**src/rtl/legv8_control_fsm.sv**
```systemverilog
`timescale 1ns/1ps
// Multi-cycle LEGv8 control unit: FETCH -> DECODE -> EX [-> MEM | BR_TEST], plus a terminal HALT state.
// State is registered; the control word, k, instr_done and halted are decoded from state, IR, status and mem_ready.
module legv8_control_fsm #(
    parameter logic [4:0] FS_ADD     = 5'b01000,
    parameter logic [4:0] FS_SUB     = 5'b01001,
    parameter logic [4:0] FS_AND     = 5'b00000,
    parameter logic [4:0] FS_ORR     = 5'b00100,
    parameter logic [4:0] FS_PASSB   = 5'b10100,
    parameter logic [1:0] MEM_CS_ROM = 2'b10,
    parameter logic [1:0] MEM_CS_RAM = 2'b01
) (
    input  logic        clock,
    input  logic        reset,
    input  logic [31:0] IR,
    input  logic [3:0]  status,
    input  logic        mem_ready,
    output logic [35:0] controlWord,
    output logic [63:0] k,
    output logic        instr_done,
    output logic        halted
);
    typedef struct packed {
        logic [4:0] fs;
        logic [4:0] sa;
        logic [4:0] sb;
        logic [4:0] da;
        logic       w_reg;
        logic       c0;
        logic [1:0] mem_cs;
        logic       b_sel;
        logic       mem_write_en;
        logic       ir_load;
        logic       status_load;
        logic [1:0] size;
        logic       add_tri_sel;
        logic [1:0] data_tri_sel;
        logic       pc_sel;
        logic [1:0] pc_fs;
    } cw_t;

    typedef enum logic [2:0] {S_FETCH, S_DECODE, S_EX, S_MEM, S_BR_TEST, S_HALT} state_t;
    typedef enum logic [3:0] {
        C_ADD, C_SUB, C_AND, C_ORR, C_ADDS, C_SUBS, C_ADDI, C_SUBI,
        C_LDUR, C_STUR, C_B, C_CBZ, C_BCOND, C_ILL
    } cls_t;

    state_t r_state;
    cls_t   r_cls;
    cls_t   w_dec_cls;
    logic   w_cond;
    cw_t    w_cw;
    logic [63:0] w_k;
    logic   w_done;

    always_comb begin
        w_dec_cls = C_ILL;
        if      (IR[31:26] == 6'b000101)   w_dec_cls = C_B;
        else if (IR[31:24] == 8'b10110100) w_dec_cls = C_CBZ;
        else if (IR[31:24] == 8'b01010100) w_dec_cls = C_BCOND;
        else if (IR[31:22] == 10'b1001000100) w_dec_cls = C_ADDI;
        else if (IR[31:22] == 10'b1101000100) w_dec_cls = C_SUBI;
        else begin
            case (IR[31:21])
                11'b10001011000: w_dec_cls = C_ADD;
                11'b11001011000: w_dec_cls = C_SUB;
                11'b10001010000: w_dec_cls = C_AND;
                11'b10101010000: w_dec_cls = C_ORR;
                11'b10101011000: w_dec_cls = C_ADDS;
                11'b11101011000: w_dec_cls = C_SUBS;
                11'b11111000010: w_dec_cls = C_LDUR;
                11'b11111000000: w_dec_cls = C_STUR;
                default:         w_dec_cls = C_ILL;
            endcase
        end
    end

    // status is {V,C,N,Z}
    always_comb begin
        w_cond = 1'b1;
        case (IR[3:0])
            4'h0: w_cond = status[0];
            4'h1: w_cond = !status[0];
            4'h2: w_cond = status[2];
            4'h3: w_cond = !status[2];
            4'h4: w_cond = status[1];
            4'h5: w_cond = !status[1];
            4'h6: w_cond = status[3];
            4'h7: w_cond = !status[3];
            4'h8: w_cond = status[2] & !status[0];
            4'h9: w_cond = !(status[2] & !status[0]);
            4'hA: w_cond = (status[1] == status[3]);
            4'hB: w_cond = (status[1] != status[3]);
            4'hC: w_cond = !status[0] & (status[1] == status[3]);
            4'hD: w_cond = !(!status[0] & (status[1] == status[3]));
            default: w_cond = 1'b1;
        endcase
    end

    always_ff @(posedge clock or negedge reset) begin
        if (!reset) begin
            r_state <= S_FETCH;
            r_cls   <= C_ILL;
        end else begin
            case (r_state)
                S_FETCH:  if (mem_ready) r_state <= S_DECODE;
                S_DECODE: begin
                    r_cls   <= w_dec_cls;
                    r_state <= S_EX;
                end
                S_EX: begin
                    case (r_cls)
                        C_LDUR, C_STUR: r_state <= S_MEM;
                        C_CBZ:          r_state <= S_BR_TEST;
                        C_ILL:          r_state <= S_HALT;
                        default:        r_state <= S_FETCH;
                    endcase
                end
                S_MEM:     if (mem_ready) r_state <= S_FETCH;
                S_BR_TEST: r_state <= S_FETCH;
                S_HALT:    r_state <= S_HALT;
                default:   r_state <= S_FETCH;
            endcase
        end
    end

    // PC only advances in an instruction's last cycle, so branch targets are relative to its own address.
    always_comb begin
        w_cw   = '0;
        w_k    = '0;
        w_done = 1'b0;
        case (r_state)
            S_FETCH: begin
                w_cw.add_tri_sel  = 1'b1;
                w_cw.mem_cs       = MEM_CS_ROM;
                w_cw.size         = 2'b10;
                w_cw.data_tri_sel = 2'd3;
                w_cw.ir_load      = mem_ready;
            end
            S_EX: begin
                case (r_cls)
                    C_ADD, C_SUB, C_AND, C_ORR, C_ADDS, C_SUBS, C_ADDI, C_SUBI: begin
                        w_cw.sa    = IR[9:5];
                        w_cw.sb    = IR[20:16];
                        w_cw.da    = IR[4:0];
                        w_cw.w_reg = 1'b1;
                        w_cw.pc_fs = 2'b01;
                        w_done     = 1'b1;
                        case (r_cls)
                            C_SUB, C_SUBS, C_SUBI: begin
                                w_cw.fs = FS_SUB;
                                w_cw.c0 = 1'b1;
                            end
                            C_AND:   w_cw.fs = FS_AND;
                            C_ORR:   w_cw.fs = FS_ORR;
                            default: w_cw.fs = FS_ADD;
                        endcase
                        w_cw.status_load = (r_cls == C_ADDS) || (r_cls == C_SUBS);
                        if (r_cls == C_ADDI || r_cls == C_SUBI) begin
                            w_cw.b_sel = 1'b1;
                            w_k        = {52'd0, IR[21:10]};
                        end
                    end
                    C_B: begin
                        w_cw.pc_sel = 1'b1;
                        w_cw.pc_fs  = 2'b10;
                        w_k         = {{38{IR[25]}}, IR[25:0]};
                        w_done      = 1'b1;
                    end
                    C_CBZ: begin
                        w_cw.sb          = IR[4:0];
                        w_cw.fs          = FS_PASSB;
                        w_cw.status_load = 1'b1;
                    end
                    C_BCOND: begin
                        w_done = 1'b1;
                        if (w_cond) begin
                            w_cw.pc_sel = 1'b1;
                            w_cw.pc_fs  = 2'b10;
                            w_k         = {{45{IR[23]}}, IR[23:5]};
                        end else begin
                            w_cw.pc_fs = 2'b01;
                        end
                    end
                    default: ;
                endcase
            end
            S_MEM: begin
                w_cw.sa     = IR[9:5];
                w_cw.b_sel  = 1'b1;
                w_cw.fs     = FS_ADD;
                w_cw.mem_cs = MEM_CS_RAM;
                w_cw.size   = 2'b11;
                w_k         = {{55{IR[20]}}, IR[20:12]};
                if (r_cls == C_LDUR) begin
                    w_cw.data_tri_sel = 2'd3;
                    w_cw.da           = IR[4:0];
                    w_cw.w_reg        = mem_ready;
                end else begin
                    w_cw.sb           = IR[4:0];
                    w_cw.data_tri_sel = 2'd1;
                    w_cw.mem_write_en = 1'b1;
                end
                if (mem_ready) begin
                    w_cw.pc_fs = 2'b01;
                    w_done     = 1'b1;
                end
            end
            S_BR_TEST: begin
                w_done = 1'b1;
                if (status[0]) begin
                    w_cw.pc_sel = 1'b1;
                    w_cw.pc_fs  = 2'b10;
                    w_k         = {{45{IR[23]}}, IR[23:5]};
                end else begin
                    w_cw.pc_fs = 2'b01;
                end
            end
            default: ;
        endcase
    end

    // Reset gates the outputs directly so no write strobe outlives its assertion.
    assign controlWord = reset ? w_cw : 36'd0;
    assign k           = reset ? w_k : 64'd0;
    assign instr_done  = reset & w_done;
    assign halted      = reset & (r_state == S_HALT);
endmodule

```
**config.mk**
```make
export PLATFORM = ihp-sg13g2
export DESIGN_NAME = legv8_control_fsm
export DESIGN_NICKNAME = d
export VERILOG_FILES = /design/src/rtl/legv8_control_fsm.sv
export SDC_FILE = /design/constraint.sdc
export NUM_CORES = 1
export LEC_CHECK = 0
export BUFFER_PORTS_ARGS = -buffer_cell sg13g2_buf_4
export CORE_UTILIZATION = 39
export DETAILED_ROUTE_END_ITERATION = 8
export GPL_TIMING_DRIVEN = 0
export PLACE_DENSITY_LB_ADDON = 0.15
export SYNTH_ARGS = -nofsm -noshare
export SYNTH_HDL_FRONTEND = slang
export SYNTH_SLANG_ARGS = --single-unit
```
**constraint.sdc**
```tcl
create_clock -name clock -period 2.1 [get_ports clock]
set_input_delay 0.105 -clock clock [delete_from_list [all_inputs] [get_ports clock]]
set_output_delay 0.105 -clock clock [all_outputs]
set_load 0.02 [all_outputs]
```
**ihp-sg13g2_excerpts/config.mk**
```make
# Excerpt of ihp-sg13g2/config.mk
# A value set with ?= is a default, which the design's own settings replace.
export DONT_USE_CELLS += \
sg13g2_lgcp_1 \
sg13g2_sighold \
sg13g2_slgcp_1 \
sg13g2_dfrbp_2
export IO_PLACER_V ?= Metal2
export IO_PLACER_H ?= Metal3
export CORE_MARGIN ?= 17.5
export PLACE_DENSITY ?= 0.65
export MIN_ROUTING_LAYER    ?= Metal2
export MAX_ROUTING_LAYER    ?= Metal5
```
**ihp-sg13g2_excerpts/tech.lef**
```lef
# Excerpt of ihp-sg13g2/lef/sg13g2_tech.lef
LAYER Metal1
  TYPE ROUTING ;
  DIRECTION HORIZONTAL ;
  PITCH 0.42 ;
  WIDTH 0.16 ;
END Metal1
LAYER Metal2
  TYPE ROUTING ;
  DIRECTION VERTICAL ;
  PITCH 0.48 ;
  WIDTH 0.20 ;
END Metal2
LAYER Metal3
  TYPE ROUTING ;
  DIRECTION HORIZONTAL ;
  PITCH 0.42 ;
  WIDTH 0.20 ;
END Metal3
LAYER Metal4
  TYPE ROUTING ;
  DIRECTION VERTICAL ;
  PITCH 0.48 ;
  WIDTH 0.20 ;
END Metal4
LAYER Metal5
  TYPE ROUTING ;
  DIRECTION HORIZONTAL ;
  PITCH 0.42 ;
  WIDTH 0.20 ;
END Metal5
# Excerpt of ihp-sg13g2/lef/sg13g2_stdcell.lef
SITE CoreSite
  CLASS CORE ;
  SIZE 0.48 BY 3.78 ;
END CoreSite
```
**ihp-sg13g2_excerpts/setRC.tcl**
```tcl
# Excerpt of ihp-sg13g2/setRC.tcl
# kohm/um and pF/um, for estimates until the routed wires are extracted.
set_layer_rc -layer Metal2 -resistance 2.53519E-03 -capacitance 1.69121E-04
set_layer_rc -layer Metal3 -resistance 1.54329E-03 -capacitance 1.82832E-04
set_layer_rc -layer Metal4 -resistance 6.31424E-04 -capacitance 1.66454E-04
set_layer_rc -layer Metal5 -resistance 6.84051E-04 -capacitance 8.57431E-05
set_wire_rc -signal -resistance 2.07259E-03 -capacitance 1.73072E-04
set_wire_rc -clock -resistance 2.48603E-03 -capacitance 1.44812E-04
```
**ihp-sg13g2_excerpts/cells.lib**
```liberty
/* Excerpt of the cell library that the flow read, with its values unchanged. It holds, for a
   selection of cell families, the type with the most total area after synthesis of run 1. Some
   cells of the worst setup path after synthesis of run 1 are included. Delay tables are given for
   some arcs of that path, cut to the rows and columns near its slews and loads. Where several
   tables fit an arc's edges, the slowest sets its delay; tables that set no delay on this path are
   left out. Everything else is left out. */
/* ihp-sg13g2/lib/sg13g2_stdcell_typ_1p20V_25C.lib */
library (sg13g2_stdcell_typ_1p20V_25C) {
  delay_model : table_lookup;
  capacitive_load_unit (1,pf);
  leakage_power_unit : "1pW";
  time_unit : "1ns";
  voltage_unit : "1V";
  nom_temperature : 25;
  nom_voltage : 1.2;
  operating_conditions (sg13g2_stdcell_typ_1p20V_25C) {
    process : 1;
    temperature : 25;
    voltage : 1.2;
  }
  lu_table_template (TIMING_DELAY_7x7ds1) {
    variable_1 : input_net_transition;
    variable_2 : total_output_net_capacitance;
  }
  cell (sg13g2_a22oi_1) {
    area : 10.8486;
    cell_leakage_power : 138.865;
    pin (Y) {
      direction : "output";
      function : "!((A1*A2)+(B1*B2))";
      timing () {
        related_pin : "B1";
        timing_sense : negative_unate;
        timing_type : combinational;
        when : "(A1 * !A2)";
        cell_fall (TIMING_DELAY_7x7ds1) {
          index_1 ("0.0186, 0.0966, 0.174");
          index_2 ("0.001, 0.0234, 0.039");
          values ( \
            "0.0392895, 0.132523, 0.196442", \
            "0.0650739, 0.169775, 0.234439", \
            "0.0807496, 0.201356, 0.269038" \
          );
        }
      }
    }
    pin (A1) {
      direction : "input";
      capacitance : 0.00310361;
    }
    pin (A2) {
      direction : "input";
      capacitance : 0.00309569;
    }
    pin (B1) {
      direction : "input";
      capacitance : 0.00303787;
    }
    pin (B2) {
      direction : "input";
      capacitance : 0.00301539;
    }
  }
  cell (sg13g2_buf_1) {
    area : 7.2576;
    cell_leakage_power : 110.317;
    pin (X) {
      direction : "output";
      function : "A";
      timing () {
        related_pin : "A";
        timing_sense : positive_unate;
        timing_type : combinational;
        cell_rise (TIMING_DELAY_7x7ds1) {
          index_1 ("0.6408, 1.263");
          index_2 ("0.001, 0.0234, 0.039");
          values ( \
            "0.172056, 0.249008, 0.292117", \
            "0.224761, 0.315172, 0.358203" \
          );
        }
      }
    }
    pin (A) {
      direction : "input";
      capacitance : 0.00226339;
    }
  }
  cell (sg13g2_dfrbpq_1) {
    area : 48.9888;
    cell_leakage_power : 510.516;
    pin (Q) {
      direction : "output";
      function : "IQ";
      timing () {
        related_pin : "CLK";
        timing_sense : non_unate;
        timing_type : rising_edge;
        cell_fall (TIMING_DELAY_7x7ds1) {
          index_1 ("0.0186, 0.0966");
          index_2 ("0.001, 0.0234, 0.039");
          values ( \
            "0.154285, 0.209118, 0.243731", \
            "0.191894, 0.246853, 0.281603" \
          );
        }
      }
    }
    pin (CLK) {
      direction : "input";
      capacitance : 0.00276968;
    }
    pin (D) {
      direction : "input";
      capacitance : 0.00141962;
    }
    pin (RESET_B) {
      direction : "input";
      capacitance : 0.00508666;
    }
    ff (IQ,IQN) {
      clear : "RESET_B'";
      clocked_on : "CLK";
      next_state : "D";
    }
  }
  cell (sg13g2_nand2b_2) {
    area : 14.5152;
    pin (Y) {
      direction : "output";
      function : "!(!A_N*B)";
      timing () {
        related_pin : "A_N";
        timing_sense : positive_unate;
        timing_type : combinational;
        cell_fall (TIMING_DELAY_7x7ds1) {
          index_1 ("0.0186, 0.0966, 0.174");
          index_2 ("0.001, 0.0468, 0.078");
          values ( \
            "0.0842136, 0.188233, 0.254974", \
            "0.122387, 0.226631, 0.293458", \
            "0.148539, 0.254066, 0.320917" \
          );
        }
      }
    }
    pin (A_N) {
      direction : "input";
      capacitance : 0.00219968;
    }
    pin (B) {
      direction : "input";
      capacitance : 0.00561566;
    }
  }
  cell (sg13g2_nor4_2) {
    area : 21.7728;
    pin (Y) {
      direction : "output";
      function : "!(A+B+C+D)";
      timing () {
        related_pin : "A";
        timing_sense : negative_unate;
        timing_type : combinational;
        cell_rise (TIMING_DELAY_7x7ds1) {
          index_1 ("0.0186, 0.0966");
          index_2 ("0.001, 0.0468");
          values ( \
            "0.111204, 0.386114", \
            "0.13666, 0.41212" \
          );
        }
      }
    }
    pin (A) {
      direction : "input";
      capacitance : 0.00575888;
    }
    pin (B) {
      direction : "input";
      capacitance : 0.00571716;
    }
    pin (C) {
      direction : "input";
      capacitance : 0.00567206;
    }
    pin (D) {
      direction : "input";
      capacitance : 0.00553397;
    }
  }
  cell (sg13g2_o21ai_1) {
    area : 9.072;
    cell_leakage_power : 126.64;
    pin (Y) {
      direction : "output";
      function : "!((A1+A2)*B1)";
      timing () {
        related_pin : "A2";
        timing_sense : negative_unate;
        timing_type : combinational;
        cell_rise (TIMING_DELAY_7x7ds1) {
          index_1 ("0.0186, 0.0966, 0.174");
          index_2 ("0.0648, 0.108");
          values ( \
            "0.501108, 0.797254", \
            "0.537206, 0.834034", \
            "0.572486, 0.869307" \
          );
        }
      }
    }
    pin (A1) {
      direction : "input";
      capacitance : 0.00337155;
    }
    pin (A2) {
      direction : "input";
      capacitance : 0.0033406;
    }
    pin (B1) {
      direction : "input";
      capacitance : 0.00320963;
    }
  }
}
```
The excerpt's cells in the synthesized netlist of run 1
Instances and area: a22oi_1 (number 39, area 423.1 µm²); buf_1 (number 50, area 362.9 µm²); dfrbpq_1 (number 7, area 342.9 µm²); o21ai_1 (number 29, area 263.1 µm²); nor4_2 (number 1, area 21.8 µm²); nand2b_2 (number 1, area 14.5 µm²); types not in the excerpt (27) (number 210, area 1970.4 µm²); all cells (number 337, area 3398.7 µm²).

Worst setup path after synthesis of run 1, arc by arc
OpenSTA, ideal clock, no wires.

Path kind: reg2out. Clock arrival at the launching flip-flop: 0.0000 ns.

Arcs: dfrbpq_1 (arc CLK to Q, edges rise to fall, input slew 0.0000 ns, fanout 6, load 0.0187 pF, arc delay 0.1886 ns, output arrival 0.1886 ns); nand2b_2 (arc A_N to Y, edges fall to fall, input slew 0.0652 ns, fanout 4, load 0.0169 pF, arc delay 0.1432 ns, output arrival 0.3318 ns); nor4_2 (arc A to Y, edges fall to rise, input slew 0.0721 ns, fanout 4, load 0.0113 pF, arc delay 0.1906 ns, output arrival 0.5224 ns); nor2b_1 (arc B_N to Y, edges rise to rise, input slew 0.1596 ns, fanout 1, load 0.0032 pF, arc delay 0.1358 ns, output arrival 0.6582 ns); a22oi_1 (arc B1 to Y, edges rise to fall, input slew 0.0469 ns, fanout 2, load 0.0053 pF, arc delay 0.0675 ns, output arrival 0.7258 ns); and2_1 (arc B to X, edges fall to fall, input slew 0.0710 ns, fanout 1, load 0.0036 pF, arc delay 0.0921 ns, output arrival 0.8178 ns); buf_4 (arc A to X, edges fall to fall, input slew 0.0241 ns, fanout 6, load 0.0325 pF, arc delay 0.0870 ns, output arrival 0.9048 ns); o21ai_1 (arc A2 to Y, edges fall to rise, input slew 0.0395 ns, fanout 39, load 0.1071 pF, arc delay 0.8011 ns, output arrival 1.7059 ns); buf_1 (arc A to X, edges rise to rise, input slew 1.0586 ns, fanout 1, load 0.0200 pF, arc delay 0.2804 ns, output arrival 1.9863 ns).

Arrival: 1.9863 ns. Required time: 1.9950 ns. Slack: 0.0087 ns.

==> results_dict.tcl, run 1 <==
set metrics [dict create \
    status "finished clean" \
    cpMaxStageDelayCell "dfrbpq_2" \
    slew_violations 0 \
    rsz0062_at_grt "false" \
    multi_input_area_mm2 0.00241 \
    dp_hpwl_mm 10.4 \
    cts.clk_slew.worst_paths_ps 30 \
    yosys.area.top_type "a22oi_1" \
    synth-main-ff-cell "dfrbpq_1" \
    synthSimpleGateAreaFrac_pct 34.9 \
    fp.dieH_um 128 \
    synth_compound_gate_area_share_pct 33.7 \
    cts_sinks 7 \
    wl_metal4_um 316 \
    cpMostUsedCell "buf_4" \
    routedLengthmetal2_mm 7.08 \
    worstSetupPathType "reg -> out" \
    crit_fanout 8 \
    fin_cells 513 \
    hold_viol 0 \
    ios 141 \
    max_cap_viol_count 0 \
    rows 24 \
    netlist_top_cells_area "a22oi_1, buf_1, dfrbpq_1, o21ai_1, nand2_1" \
    ys_seq_elements 7 \
    ys_types 33 \
    io_buffers 137 \
    slew_headroom_pct 82.8 \
    cts_tree "done" \
    avgSynthCellArea_um2 10.1 \
    fp.dieW_um 128 \
    synth.most_common_cell "buf_1" \
    nFillCells 475 \
    detail-route-antenna-nets 0 \
    cp_data_arrival_time_ps 1870 \
    grt_max_degree 9 \
    drv_fanout 0 \
    clk_latency_ps 160 \
    cts_made_buffers 3 \
    yosys_warnings 1 \
    fin_skew_ps 0.542 \
    postCtsHoldBufs 0 \
    synthXorXnorAreaFrac_pct 2.14 \
    wire_per_inst_um 24.0 \
    cts-root-buf "buf_4" \
    clockBufferDepth 2 \
    drtPass1Iterations 4 \
    cp_data_required_time_ps 2000 \
    grt_pass1_wl_mm 18.8 \
    syn_inst 337 \
    route.metal3.wl_mm 4.94 \
    antennaDiodeCount 0 \
    synthesis.nets 376 \
    antenna_found_initial 0 \
    drt-total-wl_mm 12.3 \
    path_cells "nor2b_2 -> buf_8 -> nand2_2 -> nor3_2 -> buf_4 -> buf_4 -> buf_2 -> buf_4 -> a21oi_1 -> o21ai_1 -> buf_2 -> buf_1 -> buf_2 -> buf_1 -> buf_4" \
    min_path_type "in -> reg" \
    critPathLaunchType "register" \
    start_util_pct 40.5 \
    cts_max_level 1 \
    syn2layout_area_growth_pct 69.7 \
    seqCellArea_um2 345 \
    synth_comb_area_leader "simple AND/OR/NAND/NOR gates" \
    worstSetupEndpointType "output pin" \
    crit_family "buffers and inverters" \
    post-route-period-util_pct 94.1 \
    nets 553 \
    num_vias 2871 \
    synth.top_cells.by_count "buf_1, a22oi_1, nand2_1, o21ai_1, inv_1" \
    fmax_mhz 506 \
    period_needed_ps 1980 \
    synth-seq-area-share_pct 10.1 \
    leakagePower_nw 215 \
    synth_top_area_share_pct 12.4 \
    finalSetupViolCount 0 \
    drc 0 \
    synthMuxAreaShare_pct 0 \
    timing.hold.ws_ps 134 \
    placed_cells 500 \
    core_mm2 0.00840 \
    cellPowerDensity_mw_per_mm2 233 \
    worstMarginPinSlew_ps 432 \
    critPathBufInv 10 \
    place_congestion 0.533 \
    dr.first_iter.drc_count 167 \
    taps 0 \
    synthesis.area_mm2 0.00340 \
    drive_gt1_share_pct 33.1 \
    slowest_delay_ps 210 \
    irDropWorstVdd_v 0.00763 \
    grt_pass1_vias 2836 \
    grt_util_all_layers_pct 10.1 \
    dieArea_mm2 0.0165 \
    overflow 0 \
    vias_per_cell 5.60 \
]
[state kept, by name, indices dropped and copies added (netlist names)]
| name | flops |
|---|---|
| r_cls | 4 |
| r_state | 3 |
[cells by family after synthesis]
| group | Yosys count |
|---|---|
| xor+xnor | 5 |
| other cells | 1 |
| simple gates | 131 |
| buf+inv | 85 |
| compound gates | 108 |
| flops | 7 |
[layout by cell type, fill, tap and decap left out, types with 4 or more instances in the layout]
master      n
o21ai_1    29
nor2_1     19
and2_1      9
dfrbpq_1    6
or3_1       4
nor3_1      9
nand2_1    35
nor2b_1    18
inv_1      24
nor3_2      4
a21o_1     16
buf_2      11
a22oi_1    39
a221oi_1    7
buf_1      77
a21oi_1    17
nand3_1     8
nand2b_1    8
buf_4     145
[worst register-to-register path: cells and delay by family, from the launching register on]
family	cells	stage delay [ps]
and+or+nand+nor	3	640
buffers and inverters	2	230
DFF	1	180
AOI/OAI and AO/OA	1	90
[timing repair]
| action | 4_1_cts | 5_1_grt |
|---|---|---|
| pin swaps | 1 | 2 |
| setup buffers | 2 | 7 |
| setup endpoints to repair | 39 | 39 |
| gates resized for setup | 14 | 3 |
[final cells by class]
| class | instances | share of cell area (%) |
|---|---|---|
| multi-input combinational | 244 | 41.7 |
| timing repair buffer | 172 | 40.1 |
| buffer | 62 | 8.99 |
| sequential | 7 | 5.97 |
| inverter | 23 | 2.17 |
| clock buffer | 3 | 0.754 |
| tie | 1 | 0.126 |
| clock inverter | 1 | 0.0943 |
[report_power, final]
group          internal, W  switching, W
clock            0.0000535     0.0000315
sequential        0.000254     0.0000335
combinational     0.000449      0.000524
total             0.000756      0.000589
[per-stage QoR]
stage | cell area (um^2) | power (W) | TNS [ps] | setup WS (ps) | utilization (%)
detailed placement | 5580 | 0.00122 | -6340 | -281 | 66.4
floorplan | 3400 | 0.000794 | 0 | 8.74 | -
global route | 5770 | 0.00144 | 0 | 2.64 | 68.7
global placement | 5390 | 0.00119 | -9960 | -272 | 64.1
CTS | 5700 | 0.00133 | 0 | 8.79 | 67.8
finish | 5770 | 0.00135 | 0 | 125 | 68.7
[worst paths after layout]
check,start,endpoint,slack (ps),cells after the start
setup / recovery,r_state[1]$_DFFE_PN0P_,k[45],120,15
hold / removal,mem_ready,r_state[0]$_DFFE_PN0P_,130,3
setup reg to reg,r_cls[3]$_DFFE_PN1P_,r_state[0]$_DFFE_PN0P_,830,6
hold reg to reg,r_state[2]$_DFFE_PN0P_,r_state[1]$_DFFE_PN0P_,330,1
max in group asynchronous,reset,r_cls[0]$_DFFE_PN1P_,1740,2
min in group asynchronous,reset,r_state[1]$_DFFE_PN0P_,290,2
[per-layer routing]
metal | global-route usage, % | part of all wire [%]
Metal5 | 0 | 0
Metal4 | 0 | 2.6
Metal3 | 14.4 | 40
Metal2 | 27.3 | 57
Power figures use the tool's default switching activity.
==> inputs of run 2 (changes only) <==
CTS_BUF_LIST = sg13g2_buf_4 sg13g2_buf_8   (was default)
clock period = 2 ns   (was 2.1 ns; I/O delays follow)
==> run 2 against run 1 <==
Net effect:
- via count decreased by 0.84%
- setup slack got worse by 30 ps
- flip-flop and latch count unchanged
- first-iteration DRC count decreased by 2.4%
- die area unchanged
- total power increased by 6.0%
- register-to-register slack got worse by 150 ps
- sequential power increased by 7.3%
- cell count decreased by 0.19%
- hold slack improved by 11 ps
- critical path type unchanged
- critical endpoint is now k[35]
- largest power group unchanged
- highest routed layer unchanged
==> results_dict.tcl, run 2 (synthesis results as in run 1) <==
set metrics [dict create \
    place_congestion 0.530 \
    reg_top3 "r_cls (4), r_state (3)" \
    grt_pass1_vias 2684 \
    multi_input_area_mm2 0.00241 \
    critPathLaunchType "register" \
    antennaDiodeCount 0 \
    largest_register "r_cls" \
    rr_startpoint "r_cls[3]$_DFFE_PN1P_" \
    grt_pass1_wl_mm 18.4 \
    slew_headroom_pct 81.5 \
    min-delay-start "mem_ready" \
    seqCellArea_um2 350 \
    placed_cells 500 \
    largest_reg_flops 4 \
    irDropWorstVdd_v 0.00261 \
    crit_family "buffers and inverters" \
    rows 24 \
    wl_metal4_um 362 \
    core_mm2 0.00840 \
    layout_common_cells "buf_4, buf_1, a22oi_1" \
    critPathBufInv 9 \
    fin_cells 512 \
    grt_util_all_layers_pct 9.85 \
    tns_ps 0 \
    path_cells "nor2b_2 -> buf_8 -> nand2_2 -> nor3_2 -> buf_8 -> buf_2 -> buf_4 -> a21oi_1 -> o21ai_1 -> buf_2 -> buf_4 -> buf_8 -> buf_1 -> buf_4" \
    slew_violations 0 \
    finalSetupViolCount 0 \
    cpMaxStageDelayCell "dfrbpq_2" \
    nets 552 \
    cts.clk_slew.worst_paths_ps 30 \
    worstMarginPinSlew_ps 463 \
    taps 0 \
    worstSetupPathType "reg -> out" \
    fin_skew_ps 1.22 \
    ios 141 \
    num_vias 2847 \
    grt_max_degree 9 \
    timing.hold.ws_ps 145 \
    io_buffers 137 \
    fp.dieW_um 128 \
    cp_data_required_time_ps 1900 \
    leakagePower_nw 214 \
    cellPowerDensity_mw_per_mm2 245 \
    nFillCells 475 \
    overflow 0 \
    fin_area_mm2 0.00581 \
    pre_cts_ws_ps -365 \
    drtPass1Iterations 4 \
    use_metal3_pct 14.2 \
    detail-route-antenna-nets 0 \
    wire_per_inst_um 23.7 \
    routedLengthmetal2_mm 6.88 \
    dieArea_mm2 0.0165 \
    use_metal2_pct 26.7 \
    cts_max_level 1 \
    drv_fanout 0 \
    drc 0 \
    period_needed_ps 1910 \
    clk_latency_ps 160 \
    cts_made_buffers 3 \
    slowest_delay_ps 210 \
    dp_hpwl_mm 10.5 \
    place_area_mm2 0.00559 \
    final_common_cell "buf_4" \
    min_path_type "in -> reg" \
    crit_fanout 8 \
    cts_sinks 7 \
    cts_tree "done" \
    fp.dieH_um 128 \
    drive_gt1_share_pct 34.4 \
    start_util_pct 40.5 \
    status "finished clean" \
    startpoint "r_state[1]$_DFFE_PN0P_" \
    cts-root-buf "buf_4" \
    use_metal4_pct 0 \
    worstSetupEndpointType "output pin" \
    dr.first_iter.drc_count 163 \
    post-route-period-util_pct 95.3 \
    syn2layout_area_growth_pct 70.9 \
    timing.final.ws_setup_ps 94.5 \
    vias_per_cell 5.56 \
    antenna_found_initial 0 \
    postCtsHoldBufs 0 \
    fmax_mhz 525 \
    hold_viol 0 \
    busiest_layer "Metal2" \
    clockBufferDepth 2 \
    cp_data_arrival_time_ps 1810 \
    max_cap_viol_count 0 \
    drt-total-wl_mm 12.1 \
    route.metal3.wl_mm 4.90 \
]
[run 2: cell count changes in the layout (fill, tap and decap cells not counted)]
cell | before | now
nor2b_1 | 18 | 17
buf_1 | 77 | 74
buf_8 | 3 | 6
buf_4 | 145 | 143
dfrbpq_2 | 1 | 4
dfrbpq_1 | 6 | 3
buf_2 | 11 | 12
nor2b_2 | 1 | 2
[run 2: cell type report]
class | count | share of cell area, %
multi-input cells | 244 | 41.5
repair buffers | 172 | 40.4
plain buffers | 61 | 8.87
flip-flops and latches | 7 | 6.03
inverters | 23 | 2.15
clock buffers | 3 | 0.750
tie cells | 1 | 0.125
clock inverters | 1 | 0.0937
[run 2: what timing repair did]
item | 4_1_cts | 5_1_grt
endpoints found under the hold margin | 0 | 0
pin swaps | 2 | 3
endpoints found under the setup margin | 44 | 39
resized for setup | 18 | 5
setup buffers | 3 | 6
[run 2: metal layers]
metal | vias up | share of wire [%]
Metal3 | 83 | 40
Metal2 | 1270 | 57
Metal1 | 1494 | -
Metal5 | - | 0
Metal4 | 0 | 3.0
[run 2: tightest hold or removal path, stage by stage]
cell and delay [ps]:
buf_4 70, nand2_1 50, a22oi_1 60
[run 2: report_power, final]
part	total [W]	internal [W]	switching (W)
registers	0.000308	0.000272	0.0000356
logic	0.00103	0.000478	0.000551
clock network	0.0000890	0.0000562	0.0000327
[run 2: worst paths after layout]
check | to | slack [ps] | cells after the start
min in group asynchronous | r_state[1]$_DFFE_PN0P_ | 300 | 2
max | k[35] | 90 | 14
max reg2reg | r_state[0]$_DFFE_PN0P_ | 680 | 6
max in group asynchronous | r_cls[3]$_DFFE_PN1P_ | 1630 | 2
min reg2reg | r_state[1]$_DFFE_PN0P_ | 290 | 1
min | r_state[0]$_DFFE_PN0P_ | 150 | 3
[run 2: through the flow]
stage / total power (W) / utilization (%)
2_1_floorplan: 0.000840 / -
3_3_place_gp: 0.00125 / 64.3
3_5_place_dp: 0.00128 / 66.6
4_1_cts: 0.00140 / 68.4
5_1_grt: 0.00152 / 69.1
6_report: 0.00143 / 69.1
